$ cat config.mk
export PLATFORM = asap7
export DESIGN_NAME = s820_seq_harness
export DESIGN_NICKNAME = d
export VERILOG_FILES = /design/src/rtl/s820_seq_harness.sv
export SDC_FILE = /design/constraint.sdc
export NUM_CORES = 1
export LEC_CHECK = 0
export BUFFER_PORTS_ARGS = -buffer_cell BUFx2_ASAP7_75t_R
export CAP_MARGIN = 20
export CORE_MARGIN = 3
export CORE_UTILIZATION = 56
export CORNER = TC
export DETAILED_ROUTE_END_ITERATION = 7
export GPL_TIMING_DRIVEN = 0
export PLACE_DENSITY_LB_ADDON = 0.1
export SLEW_MARGIN = 10
export SYNTH_ARGS = -nofsm -noshare
export SYNTH_HDL_FRONTEND = slang
export SYNTH_SLANG_ARGS = --single-unit
$ cat constraint.sdc
# times in ps, capacitances in fF
create_clock -name CK -period 530 [get_ports CK]
set_clock_uncertainty 15 [all_clocks]
set_input_delay 26.5 -clock CK [delete_from_list [all_inputs] [get_ports CK]]
set_output_delay 26.5 -clock CK [all_outputs]
set_load 1 [all_outputs]
$ cat src/rtl/s820_seq_harness.sv
// Sequential harness around the s820 combinational core: present-state register, vector/result handshakes.
// Optional scan chain on the state register when S820_SCAN_EN is defined.
module s820_seq_harness #(
  parameter int unsigned SETTLE_CYCLES = 1,
  parameter logic [4:0]  RESET_STATE   = 5'h00,
  parameter int unsigned CNT_W         = 16
) (
  input  logic              CK,
  input  logic              RST,
  input  logic              vec_valid,
  output logic              vec_ready,
  input  logic [17:0]       vec_pi,
  output logic [17:0]       pi_q,
  output logic [4:0]        st_q,
  input  logic [4:0]        ns_d,
  input  logic [18:0]       po_d,
  output logic              res_valid,
  input  logic              res_ready,
  output logic [18:0]       res_po,
  output logic [4:0]        res_state,
  output logic [CNT_W-1:0]  txn_cnt
`ifdef S820_SCAN_EN
  ,
  input  logic              scan_en,
  input  logic              scan_in,
  output logic              scan_out
`endif
);

  localparam int unsigned PI_W  = 18;
  localparam int unsigned ST_W  = 5;
  localparam int unsigned PO_W  = 19;
  localparam int unsigned SET_W = 4;

  typedef enum logic [1:0] {IDLE, APPLY, CAPTURE, RESP} fsm_e;

  fsm_e             fsm_q, fsm_d;
  logic [SET_W-1:0] set_q, set_d;
  logic [PI_W-1:0]  pi_d;
  logic [ST_W-1:0]  st_d;
  logic [PO_W-1:0]  res_po_q, res_po_d;
  logic [ST_W-1:0]  res_state_q, res_state_d;
  logic [CNT_W-1:0] cnt_q, cnt_d;
  logic             vec_ready_q, vec_ready_d;
  logic             res_valid_q, res_valid_d;
  logic             scan_en_c;

`ifdef S820_SCAN_EN
  assign scan_en_c = scan_en;
  assign scan_out  = st_q[0];
`else
  assign scan_en_c = 1'b0;
`endif

  // Next-state and next-output computation
  always_comb begin
    fsm_d       = fsm_q;
    set_d       = set_q;
    pi_d        = pi_q;
    st_d        = st_q;
    res_po_d    = res_po_q;
    res_state_d = res_state_q;
    cnt_d       = cnt_q;
    case (fsm_q)
      IDLE: begin
        if (scan_en_c) begin
`ifdef S820_SCAN_EN
          st_d = {scan_in, st_q[ST_W-1:1]};
`endif
        end else if (vec_valid && vec_ready_q) begin
          pi_d  = vec_pi;
          set_d = '0;
          fsm_d = APPLY;
        end
      end
      APPLY: begin
        if (set_q == SET_W'(SETTLE_CYCLES - 1)) begin
          set_d = '0;
          fsm_d = CAPTURE;
        end else begin
          set_d = set_q + SET_W'(1);
        end
      end
      CAPTURE: begin
        st_d        = ns_d;
        res_state_d = ns_d;
        res_po_d    = po_d;
        cnt_d       = cnt_q + CNT_W'(1);
        fsm_d       = RESP;
      end
      RESP: begin
        if (res_ready) fsm_d = IDLE;
      end
      default: fsm_d = IDLE;
    endcase
    // Handshake flags follow the state being entered so they are valid from the first cycle there
    vec_ready_d = (fsm_d == IDLE) && !scan_en_c;
    res_valid_d = (fsm_d == RESP);
  end

  always_ff @(posedge CK) begin
    if (RST) begin
      fsm_q       <= IDLE;
      set_q       <= '0;
      pi_q        <= '0;
      st_q        <= RESET_STATE;
      res_po_q    <= '0;
      res_state_q <= RESET_STATE;
      cnt_q       <= '0;
      vec_ready_q <= 1'b0;
      res_valid_q <= 1'b0;
    end else begin
      fsm_q       <= fsm_d;
      set_q       <= set_d;
      pi_q        <= pi_d;
      st_q        <= st_d;
      res_po_q    <= res_po_d;
      res_state_q <= res_state_d;
      cnt_q       <= cnt_d;
      vec_ready_q <= vec_ready_d;
      res_valid_q <= res_valid_d;
    end
  end

  assign vec_ready = vec_ready_q;
  assign res_valid = res_valid_q;
  assign res_po    = res_po_q;
  assign res_state = res_state_q;
  assign txn_cnt   = cnt_q;

endmodule

==> results.txt, run 1 <==
* Detailed-route wire length: 1.31 mm
- FFs w/ async S/R, synth: 0%
* Synth top area cells: DFFHQNx1_ASAP7_75t_R 44%, OA211x2_ASAP7_75t_R 12%, INVx1_ASAP7_75t_R 6.5%, AO21x1_ASAP7_75t_R 5.7%, NAND2x1_ASAP7_75t_R 4.4%
* Cell-internal power: 0.392 mW
- Synthesis handed over a netlist of 335 instances.
* Share of Yosys cell area claimed by the top area cell type: 44.4%
- TritonCTS built the clock tree.
* IO Port Bufs: 110
- Die Outline Area: 219 um^2
- In this run the worst path has a maximum fanout of 10.
- Reg-to-reg slack, setup: 248 ps
* Global-route wire length before repair: 1.97 mm
- Switching share of total power: 32.5%
- The placed instances occupy a cell area of 53.1 um^2.
- Counting stages on the worst path, the most repeated cell is BUFx3_ASAP7_75t_R.
- Max Transition Viols Final: 0
- Worst min-delay path startpoint: res_ready
- The number of global-route vias before repair came to 3,672.
- GR Util All Layers: 7.16%
* Buffer depth of the longest clock path: 2
* Fraction of power consumed by the clock network: 16.4%
* Peak supply drop: 2.59 mV
* Final cell count without fillers: 613
- Routing layer with the top usage in global route: M2
- Count of warnings emitted by yosys: 1
- Max-Slew Margin vs Limit: 79.8%
- Run status: finished clean
- The endpoint identified for the worst register-to-register timing path is pi_q[14].
- Estimated wirelength of the detail-placed design: 896 um
* Tot Pwr: 0.581 mW
* Number of clock sinks seen by CTS: 66
- Total DRC errors in the routed layout: 0
- Setup violations remaining at the end of the flow were counted as 0.
- The smallest clock period supported by the final layout is computed as 282 ps.
* Number of cells in the design after placement: 507
- The largest single stage delay on the critical path is 78 ps.
- Worst Hold Class: input pin to flip-flop
- Cells along the critical path: INVx2 > OR3x1 > BUFx3 > BUFx3 > NAND2x1 > OA211x2
- Post-synth design cell area: 43.3 um^2
* Post-synth top area cell: DFFHQNx1_ASAP7_75t_R
- Routability-driven placement finished with a final weighted congestion of 0.513.
- Detailed-routing iteration count for the pre-antenna-repair pass: 2
- Clock tree root buffer cell: BUFx2_ASAP7_75t_R
* Syn nets: 381
- Core Util, Final: 83.6%
- R2R depth: 6
- The worst hold path terminates at vec_ready.
- Dividing the synthesized area by the synthesized cell count gives 0.129 um^2.
* Number of buffers added by the clock tree synthesis step: 9
* Synth-to-Final Area Change: 41.3%
- Standby leakage power: 58.5 nW
- Ratio of total power to cell area: 9490 nW/um^2
- Register Area: 19.2 um^2
- Sequential group share of total power: 40.6%
* Routed length per placed instance: 2.13 um
- Io pins: 111
- After synthesis, the netlist uses 31 different library cells.
* Tcrit/Tclk final: 53.3%
- The setup path with the least slack is of type flip-flop to flip-flop.
- Final Instance Area: 61.2 um^2
* Share of total power in combinational logic: 42.9%
- The worst register-to-register path begins at fsm_q[0].
- Flip-flop and latch count after synthesis: 66
* Insertion delay of the later-clocked pin in the worst-skew pair: 63 ps
* M2 routing resource usage after global routing: 14.0%
* Most common flop cell mapped by yosys: DFFHQNx1_ASAP7_75t_R
- The worst setup path is captured at a flip-flop.
* Vias post-DR: 3,892
- STA classifies the critical path startpoint as a flip-flop.
- Setup Slack @ Placement: 258 ps
- Starting Density: 59.1%
* Worst endpoint required time: 566 ps
- Number of nets in the final layout: 592
- On the critical path, the stage with the largest delay is an instance of DFFHQNx1_ASAP7_75t_R.
* Clk slew on worst S/H paths: 34 ps
- In the routed layout, each cell is associated on average with a via count of 6.35.
- Highest Clock Rate: 3540 MHz
* Worst Max-Slew Pin Slew: 64.7 ps
- Max-cap violations in this run came to 0.
* Fill cell instance count of the final layout: 346
- The worst hold path passes through 4 cells.
- Grt M3 use: 13.9%
* Min setup slack post-route: 248 ps
- Worst hold slack: 5.82 ps
* Number of hold violations in the final report: 0
- For this run, global-route usage on M4 was measured as 3.93%.
- H-tree depth: 3
* Overall overflow remaining after global route: 0
- Die Wd: 14.8 um
- In the final layout, the share of cells above drive strength 1 is 58.3%.
* Data arrival time of the worst path: 318 ps
- In the final layout, the multi-input gates occupy 18.8 um^2.
- Row generation in the floorplan step produced 31 rows.
- Die Span Y: 14.8 um
* Initial DRC count: 64
- Seq/Total Area, Yosys: 44.4%
* Diodes inserted: 0
* Remaining number of nets flagged by the antenna check after routing: 0
- The most critical setup path has its startpoint at fsm_q[0].
* Largest net degree at the start of global routing: 12
- Setup repair after global routing left no endpoint under its margin.
* Core area: 73.2 um^2
- Switching Power: 0.189 mW
- Setup total negative slack on the finished layout was measured at 0 ps.
[registers in the layout, indices dropped and copies added, names as in the netlist]
| register | cells |
|---|---|
| res_po | 19 |
| pi_q | 18 |
| txn_cnt | 16 |
| res_state | 5 |
| set_q | 4 |
| fsm_q | 2 |
| res_valid | 1 |
| vec_ready | 1 |
[area by class of cell]
class / instances / share of cell area, %
Buffer: 28 / 3.76
Inverter: 67 / 4.86
Timing Repair Buffer: 200 / 23.8
Multi-Input combinational cell: 174 / 30.7
Clock inverter: 3 / 0.357
Sequential cell: 66 / 31.4
Clock buffer: 13 / 2.12
Tap cell: 62 / 2.95
[routing by layer]
layer  wire, um  vias to the layer above
M1            -                     1548
M2          428                     1994
M3          601                      281
M4          179                       69
M5           97                        0
M6            0                        0
M7            0                        -
[synth_stat cells (all sizes together) (2+ instances only)]
| library cell | count |
|---|---|
| OA21 | 9 |
| AND5 | 3 |
| BUF | 28 |
| OR4 | 8 |
| OR2 | 6 |
| DFFHQN | 66 |
| OA211 | 44 |
| NAND2 | 23 |
| OR3 | 8 |
| AND3 | 11 |
| AND2 | 3 |
| XNOR2 | 2 |
| NOR2 | 4 |
| NOR3 | 2 |
| OA31 | 4 |
| AND4 | 6 |
| AO21 | 28 |
| AO31 | 3 |
| INV | 67 |
| AOI21 | 3 |
| OAI21 | 2 |
[worst max-delay path: cells and delay by family (launching register included)]
| family | cells | cell delay (ps) |
|---|---|---|
| AO/OA/AOI/OAI | 1 | 29 |
| buffers and inverters | 3 | 94 |
| flip-flops | 1 | 78 |
| AND/OR/NAND/NOR | 2 | 51 |
[what timing repair did]
| item | in CTS | in global routing |
|---|---|---|
| endpoints found under the setup margin | 0 | 0 |
| hold endpoints to repair | 48 | 0 |
| hold buffers | 90 | 0 |
| setup buffers | 0 | 0 |
| gates resized for setup | 0 | 0 |
[power groups by stage]
stage          clock [mW]  combinational (mW)  sequential (mW)
2_1_floorplan           0               0.165            0.241
3_3_place_gp            0               0.233            0.242
3_5_place_dp            0               0.235            0.243
4_1_cts            0.0956               0.248            0.235
5_1_grt             0.100               0.264            0.238
6_report           0.0955               0.249            0.236
[cell usage in the layout, fill, tap and decap left out, types with 3 or more instances in the layout]
cell                  instances
AND2x2_ASAP7_75t_R            3
AND3x1_ASAP7_75t_R            9
AND4x1_ASAP7_75t_R            6
AND5x1_ASAP7_75t_R            3
AO21x1_ASAP7_75t_R           28
AO31x2_ASAP7_75t_R            3
AOI21x1_ASAP7_75t_R           3
BUFx2_ASAP7_75t_R           231
BUFx3_ASAP7_75t_R             3
BUFx6f_ASAP7_75t_R            3
DFFHQNx1_ASAP7_75t_R         66
INVx1_ASAP7_75t_R            64
INVx2_ASAP7_75t_R             3
INVx3_ASAP7_75t_R             3
NAND2x1_ASAP7_75t_R          22
NOR2x1_ASAP7_75t_R            4
OA211x2_ASAP7_75t_R          44
OA21x2_ASAP7_75t_R            9
OA31x2_ASAP7_75t_R            4
OR2x2_ASAP7_75t_R             6
OR3x1_ASAP7_75t_R             8
OR4x1_ASAP7_75t_R             8
[cells by family after synthesis]
family	after synthesis	synth area share [%]
simple gates	76	16.8
buf+inv	95	12.2
compound gates	96	25.8
flops	66	44.4
xor+xnor	2	0.741
[worst max-delay path by stage]
stage               slack (ps)       end
detailed placement         258  pi_q[14]
CTS                        255  pi_q[14]
global route               243  pi_q[14]
global placement           259  pi_q[14]
floorplan                  277  pi_q[14]
finish                     248  pi_q[14]
Power figures use the tool's default switching activity.
==> run 2: changes to the inputs <==
- ABC_AREA: unset -> 1
- CORE_UTILIZATION: 56 -> 47
- clock period: 530 -> 235 ps (I/O delays scaled with it)
==> results.txt, run 2 <==
- Run status: finished with violations (was finished clean)
* Violations in the final reports: negative setup slack
* Worst hold path depth: 5 (was 4)
- The count of nets after finishing is 670 (was 592).
- Clock tree root buffer cell: BUFx2_ASAP7_75t_R (unchanged)
- Worst R2R End: txn_cnt[12] (was pi_q[14])
- Fraction of power consumed by the clock network: 16.2% (was 16.4%)
- R2R depth: 7 (was 6)
* Number of hold violations in the final report: 0 (unchanged)
* Die Span Y: 15.6 um (was 14.8 um)
- The proportion of total power due to net switching was 30.9% (was 32.5%).
- Worst hold slack: 3.52 ps (was 5.82 ps)
* Ratio of total power to cell area: 19,200 nW/um^2 (was 9490 nW/um^2)
- The TritonCTS clock tree is done (unchanged).
- Routed length per placed instance: 1.95 um (was 2.13 um)
* Worst min-delay path startpoint: vec_pi[15] (was res_ready)
- Sequential group share of total power: 38.3% (was 40.6%)
- Most instantiated cells after synthesis: 87 x OA21x2_ASAP7_75t_R, 67 x INVx1_ASAP7_75t_R, 66 x DFFHQNx1_ASAP7_75t_R (was 66 x DFFHQNx1_ASAP7_75t_R, 64 x INVx1_ASAP7_75t_R, 44 x OA211x2_ASAP7_75t_R)
- The die area came to 243 um^2 (was 219 um^2).
- The number of global-route vias before repair was 3,860 (was 3,672).
* Post-synth top area cell: DFFHQNx1_ASAP7_75t_R (unchanged)
* Highest-count cells in the layout ignoring fill and taps: 267 x BUFx2_ASAP7_75t_R, 87 x OA21x2_ASAP7_75t_R, 66 x INVx1_ASAP7_75t_R (was 231 x BUFx2_ASAP7_75t_R, 66 x DFFHQNx1_ASAP7_75t_R, 64 x INVx1_ASAP7_75t_R)
- Synth top area cells: DFFHQNx1_ASAP7_75t_R 44%, OA21x2_ASAP7_75t_R 21%, INVx1_ASAP7_75t_R 6.8%, NOR2x1_ASAP7_75t_R 3.8%, NAND2x1_ASAP7_75t_R 3.0% (was DFFHQNx1_ASAP7_75t_R 44%, OA211x2_ASAP7_75t_R 12%, INVx1_ASAP7_75t_R 6.5%, AO21x1_ASAP7_75t_R 5.7%, NAND2x1_ASAP7_75t_R 4.4%).
- The arrival time of data at the critical path endpoint is 280 ps (was 318 ps).
- Share of total power in combinational logic: 45.5% (was 42.9%)
- The clock insertion delay at the later pin of the skew report was 62 ps (was 63 ps).
* Clk slew on worst S/H paths: 33 ps (was 34 ps)
- The type of destination of the critical path is a flip-flop (unchanged).
- The slew at the pin closest to its max-slew limit came to 49.9 ps (was 64.7 ps).
- The number of iterations in the first detailed-routing pass was 2 (unchanged).
* Seq/Total Area, Yosys: 44.5% (was 44.4%)
- Core Util, Final: 77.2% (was 83.6%)
* Core area: 87.7 um^2 (was 73.2 um^2)
- Unrepaired setup endpoints after global routing: yes (was no)
* FFs w/ async S/R, synth: 0% (unchanged)
- Reg-to-reg slack, setup: -9 ps (was 248 ps)
- Max-Slew Margin vs Limit: 84.4% (was 79.8%)
* Synth-to-Final Area Change: 56.6% (was 41.3%)
* Most common library cell in the layout ignoring fill and taps: BUFx2_ASAP7_75t_R (unchanged)
- The largest net degree at the start of global routing came to 11 (was 12).
- The residual DRC count was 0 (unchanged).
* Highest Clock Rate: 4090 MHz (was 3540 MHz)
- Cells after Synth: 344 (was 335)
- The number of antenna diodes came to 0 (unchanged).
* Post-synth design cell area: 43.3 um^2 (about the same)
* Cell-internal power: 0.898 mW (was 0.392 mW)
- The total I/O pin count came to 111 (unchanged).
* Syn nets: 390 (was 381)
- The setup slack of the critical path after layout is -9.28 ps (was 248 ps).
- Peak supply drop: 6.76 mV (was 2.59 mV)
- Share of Yosys cell area claimed by the top area cell type: 44.5% (was 44.4%)
* Terminating pin of the worst hold path: pi_q[15] (was vec_ready)
- The startpoint kind of the worst setup timing path is a flip-flop (unchanged).
- The final period utilization came to 104% (was 53.3%).
- Most common flop cell mapped by yosys: DFFHQNx1_ASAP7_75t_R (unchanged)
* Final RePlAce weighted congestion: 0.521 (was 0.513)
* Max FFs per register: 19 (unchanged)
- The overall die width is 15.6 um (was 14.8 um).
* Number of buffers added by the clock tree synthesis step: 9 (unchanged)
- The final antenna-violating net count is 0 (unchanged).
* Tot Pwr: 1.30 mW (was 0.581 mW)
* Setup Slack @ Placement: -17.8 ps (was 258 ps)
- Most instantiated library cell after synthesis: OA21x2_ASAP7_75t_R (was DFFHQNx1_ASAP7_75t_R)
- The number of distinct library cells after synthesis is 26 (was 31).
- Fraction of final layout cells sized beyond drive strength 1: 66.6% (was 58.3%)
* Time the worst path needs with I/O delays and setup: 244 ps (was 282 ps)
- The setup violation total in the final timing report is 46 (was 0).
- Switching Power: 0.401 mW (was 0.189 mW)
* Worst endpoint required time: 270 ps (was 566 ps)
* Global-route wire length before repair: 1.98 mm (was 1.97 mm)
- Starting Density: 49.3% (was 59.1%)
- The average via count per standard cell was 5.87 (was 6.35).
* GR Util All Layers: 6.37% (was 7.16%)
* Flip-flop and latch count after synthesis: 66 (unchanged)
- The number of placement rows is 34 (was 31).
- Count of warnings emitted by yosys: 1 (unchanged)
* H-tree depth: 3 (unchanged)
- Standby leakage power: 68.8 nW (was 58.5 nW)
* Initial DRC count: 69 (was 64)
- The worst hold path class was input pin to flip-flop (unchanged).
- Number of clock sinks seen by CTS: 66 (unchanged)
* Maximum fanout encountered on the critical timing path: 5 (was 10)
* Overall overflow remaining after global route: 0 (unchanged)
* Estimated wirelength of the detail-placed design: 907 um (was 896 um)
- The number of port buffers was 109 (was 110).
- The mean area per synthesized cell was 0.126 um^2 (was 0.129 um^2).
- The final-layout setup total negative slack was -127 ps (was 0 ps).
- Max Transition Viols Final: 0 (unchanged)
- The via count is 4,088 (was 3,892).
* Path type of the worst setup path: flip-flop to flip-flop (unchanged)
* Max-capacitance violation count: 0 (unchanged)
- Startpoint of the worst-slack reg-to-reg timing path: fsm_q[1] (was fsm_q[0])
* Buffer depth of the longest clock path: 2 (unchanged)
* Detailed-route wire length: 1.36 mm (was 1.31 mm)
-- run 2: changes by cell type in the layout (fill, tap and decap cells not counted), moves of 7 or more --
cell	change
AOI21x1_ASAP7_75t_R	+8
NAND2x1_ASAP7_75t_R	-8
BUFx2_ASAP7_75t_R	+36
BUFx4f_ASAP7_75t_R	+7
OA211x2_ASAP7_75t_R	-43
OR4x1_ASAP7_75t_R	-8
BUFx3_ASAP7_75t_R	+16
OA21x2_ASAP7_75t_R	+78
AO21x1_ASAP7_75t_R	-20
NOR2x1_ASAP7_75t_R	+14
-- run 2: cells by family (layout without fill, tap and decap cells) --
kind of cell	after synthesis	after routing	synth area share, %
buf+inv	94	379	12.2
flops	66	66	44.5
compound gates	117	117	28.3
simple gates	67	67	15.0
-- run 2: layer usage --
| metal | wire [um] | track usage, % |
|---|---|---|
| M7 | 0 | 0 |
| M6 | 0 | 0 |
| M5 | 90 | 3.11 |
| M4 | 161 | 3.74 |
| M3 | 615 | 11.8 |
| M2 | 493 | 12.6 |
-- run 2: worst max-delay path, cell delays in order (launching register included) --
cell	delay (ps)
DFFHQNx2_ASAP7_75t_R	75
BUFx6f_ASAP7_75t_R	26
NOR2x2_ASAP7_75t_R	16
BUFx6f_ASAP7_75t_R	27
AND2x4_ASAP7_75t_R	23
AND3x4_ASAP7_75t_R	28
AOI21x1_ASAP7_75t_R	11
NOR2x1_ASAP7_75t_R	10
-- run 2: layout make-up --
cell class,instances,area [um^2]
multi-input cells,184,19.1
repair buffers,269,20.1
well taps,68,1.98
flip-flops and latches,66,19.3
inverters,74,3.47
clock buffers,16,1.47
fillers,411,20.0
plain buffers,20,2.29
-- run 2: worst max-delay path by stage --
stage	startpoint	to	slack, ps	depth (start not counted)
global route	fsm_q[1]	txn_cnt[7]	-16	6
floorplan	fsm_q[0]	txn_cnt[9]	-3	7
detailed placement	fsm_q[0]	txn_cnt[9]	-18	7
global placement	fsm_q[0]	txn_cnt[9]	-15	7
CTS	fsm_q[1]	txn_cnt[9]	-7	7
finish	fsm_q[1]	txn_cnt[12]	-9	7
-- run 2: stage by stage --
stage	cells	cell area, um^2
3_5_place_dp	521	53.3
2_1_floorplan	344	43.4
6_report	697	67.7
4_1_cts	666	65.1
3_3_place_gp	521	53.3
5_1_grt	697	67.7
-- run 2: timing repair --
item                                    CTS  global route
hold buffers                            112            29
setup buffers                            14             2
pin swaps                                 9            10
gates cloned                              3             0
gates resized for setup                  17             8
endpoints found under the setup margin   50            56
hold endpoints to repair                 54            32
-- run 2: power by group through the flow --
stage / clock network, mW / registers (mW) / logic, mW
3_3_place_gp: 0 / 0.517 / 0.470
6_report: 0.210 / 0.498 / 0.590
4_1_cts: 0.211 / 0.497 / 0.559
3_5_place_dp: 0 / 0.518 / 0.473
5_1_grt: 0.221 / 0.501 / 0.620
2_1_floorplan: 0 / 0.515 / 0.334
==> run 3: changes to the inputs <==
- PLACE_DENSITY_LB_ADDON: 0.1 -> 0.2
==> results.txt, run 3 (synthesis results as in run 2) <==
- The number of global-route vias before repair was 3,690 (was 3,860).
- Unrepaired setup endpoints after global routing: yes (unchanged)
- Tcrit/Tclk final: 104% (about the same)
- Clock tree root buffer cell: BUFx2_ASAP7_75t_R (unchanged)
- The maximum level of the CTS H-tree was 3 (unchanged).
- Violations in the final reports: negative setup slack (unchanged).
* Synth-to-Final Area Change: 60.2% (was 56.6%)
- The number of flip-flops under the largest register name is 19 (unchanged).
- The overall die width is 15.6 um (unchanged).
- Switching share of total power: 31.3% (was 30.9%)
- The peak ir drop on the vdd network is 7.64 mV (was 6.76 mV).
- Number of buffers added by the clock tree synthesis step: 9 (unchanged)
* Clock tree from TritonCTS: done (unchanged)
* Io pins: 111 (unchanged)
- Sequential group share of total power: 38.6% (was 38.3%)
* Maximum fanout encountered on the critical timing path: 5 (unchanged)
* Buffer depth of the longest clock path: 2 (unchanged)
- The global-route wire length before repair came to 1.92 mm (was 1.98 mm).
- The setup slack of the critical path after layout is -10.2 ps (was -9.28 ps).
* Diodes inserted: 0 (unchanged)
- The average via count per standard cell was 5.79 (was 5.87).
- Ratio of total power to cell area: 18,600 nW/um^2 (was 19,200 nW/um^2)
- Standby leakage power: 69.4 nW (was 68.8 nW)
* Vias post-DR: 4,174 (was 4,088)
- The largest net degree at the start of global routing came to 12 (was 11).
- The part of the total power dissipated in combinational logic is 44.8% (was 45.5%).
* Remaining number of nets flagged by the antenna check after routing: 0 (unchanged)
* Estimated wirelength of the detail-placed design: 896 um (was 907 um)
- Max-Slew Margin vs Limit: 83.7% (was 84.4%)
* Routed length per placed instance: 1.95 um (about the same)
* Kind of start point of the critical path: flip-flop (unchanged)
- Max-capacitance violation count: 0 (unchanged)
* Starting Density: 49.3% (unchanged)
- The number of placement rows came to 34 (unchanged).
* Worst endpoint required time: 271 ps (was 270 ps)
- Run status: finished with violations (unchanged).
- The share of total power in the clock network is 16.6% (was 16.2%).
* Time the worst path needs with I/O delays and setup: 245 ps (was 244 ps)
- The number of cells on the worst hold path is 5 (unchanged).
* Clk slew on worst S/H paths: 35 ps (was 33 ps)
* Max Transition Viols Final: 0 (unchanged)
- The worst hold path class was input pin to flip-flop (unchanged).
- The most frequent standard cell in the layout excluding fill and tap cells was BUFx2_ASAP7_75t_R (unchanged).
- The count of nets after finishing was 694 (was 670).
- The clock sink count was 66 (unchanged).
- Overall overflow remaining after global route: 0 (unchanged)
* Detailed-route wire length: 1.40 mm (was 1.36 mm)
- The cell-internal power was 0.887 mW (was 0.898 mW).
- Setup Slack @ Placement: -15.8 ps (was -17.8 ps)
* Final RePlAce weighted congestion: 0.524 (was 0.521)
- Highest-count cells in the layout ignoring fill and taps: 294 x BUFx2_ASAP7_75t_R, 87 x OA21x2_ASAP7_75t_R, 66 x INVx1_ASAP7_75t_R (was 267 x BUFx2_ASAP7_75t_R, 87 x OA21x2_ASAP7_75t_R, 66 x INVx1_ASAP7_75t_R)
- The setup violation total in the final timing report came to 22 (was 46).
- Highest Clock Rate: 4080 MHz (was 4090 MHz)
- Worst hold slack: 4.72 ps (was 3.52 ps)
- R2R depth: 6 (was 7)
- Core area: 87.7 um^2 (unchanged)
- Die Span Y: 15.6 um (unchanged)
- The power dissipated by switching net loads was 0.404 mW (was 0.401 mW).
- Critical Path Sink Type: flip-flop (unchanged)
- The ratio of cells with drive above 1 in the final layout is 68.6% (was 66.6%).
- The total routing usage reported by global routing was 6.19% (was 6.37%).
* Insertion delay of the later-clocked pin in the worst-skew pair: 62 ps (about the same)
- IO Port Bufs: 109 (unchanged)
* Total DRC errors in the routed layout: 0 (unchanged)
- Data arrival time of the worst path: 281 ps (was 280 ps)
* Detailed-routing iteration count for the pre-antenna-repair pass: 4 (was 2)
* Worst Max-Slew Pin Slew: 52.2 ps (was 49.9 ps)
- Number of hold violations in the final report: 0 (unchanged)
- Die Outline Area: 243 um^2 (unchanged)
- The class of the most critical setup path was flip-flop to flip-flop (unchanged).
- Initial DRC count: 47 (was 69)
==> run 3: worst paths after layout <==
check                 from    endpoint  slack [ps]
setup / recovery  fsm_q[1]    pi_q[15]         -10
setup reg to reg  fsm_q[1]    pi_q[15]         -10
hold / removal    po_d[11]  res_po[11]           5
hold reg to reg   set_q[0]    set_q[0]          40
==> run 3: per-stage QoR <==
stage | total power, mW | instances | utilization, % | TNS (ps) | cell area, um^2
6_report | 1.29 | 721 | 79.0 | -135 | 69.3
2_1_floorplan | 0.849 | 344 | - | -39.0 | 43.4
4_1_cts | 1.26 | 663 | 73.8 | -162 | 64.8
3_5_place_dp | 0.991 | 521 | 60.8 | -573 | 53.3
5_1_grt | 1.34 | 721 | 79.0 | -286 | 69.3
3_3_place_gp | 0.988 | 521 | 60.8 | -557 | 53.3
==> run 3: layout make-up <==
cell class	count	area (um^2)
well taps	68	1.98
clock inverters	3	0.219
inverters	74	3.46
repair buffers	293	21.7
plain buffers	20	1.97
flip-flops and latches	66	19.3
clock buffers	13	1.30
fillers	419	18.4
multi-input cells	184	19.4
==> run 3: metal layers <==
layer	global-route usage, %	routed length, um
M2	11.6	486
M3	11.6	656
M4	4.07	157
M5	3.24	104
M6	0	0
M7	0	0
==> run 3: repair_timing <==
item | 4_1_cts | 5_1_grt
pin swaps | 10 | 5
endpoints found under the hold margin | 54 | 31
hold buffers | 112 | 56
setup buffers | 11 | 2
gates resized for setup | 13 | 8
cloned | 3 | 0
setup endpoints to repair | 50 | 46
==> run 3: critical path, cell delays in order, from the launching register on <==
cell and delay, ps:
DFFHQNx2_ASAP7_75t_R 75, INVx4_ASAP7_75t_R 11, OR3x2_ASAP7_75t_R 38, NOR2x2_ASAP7_75t_R 24, BUFx6f_ASAP7_75t_R 25, OA21x2_ASAP7_75t_R 22
OA21x2_ASAP7_75t_R 21
==> run 3: power by group through the flow <==
stage / clock network, mW / logic [mW] / registers [mW]
after floorplan: 0 / 0.334 / 0.515
after global placement: 0 / 0.470 / 0.517
after detailed placement: 0 / 0.474 / 0.518
after CTS: 0.216 / 0.547 / 0.498
after global routing: 0.226 / 0.608 / 0.501
final: 0.215 / 0.578 / 0.499
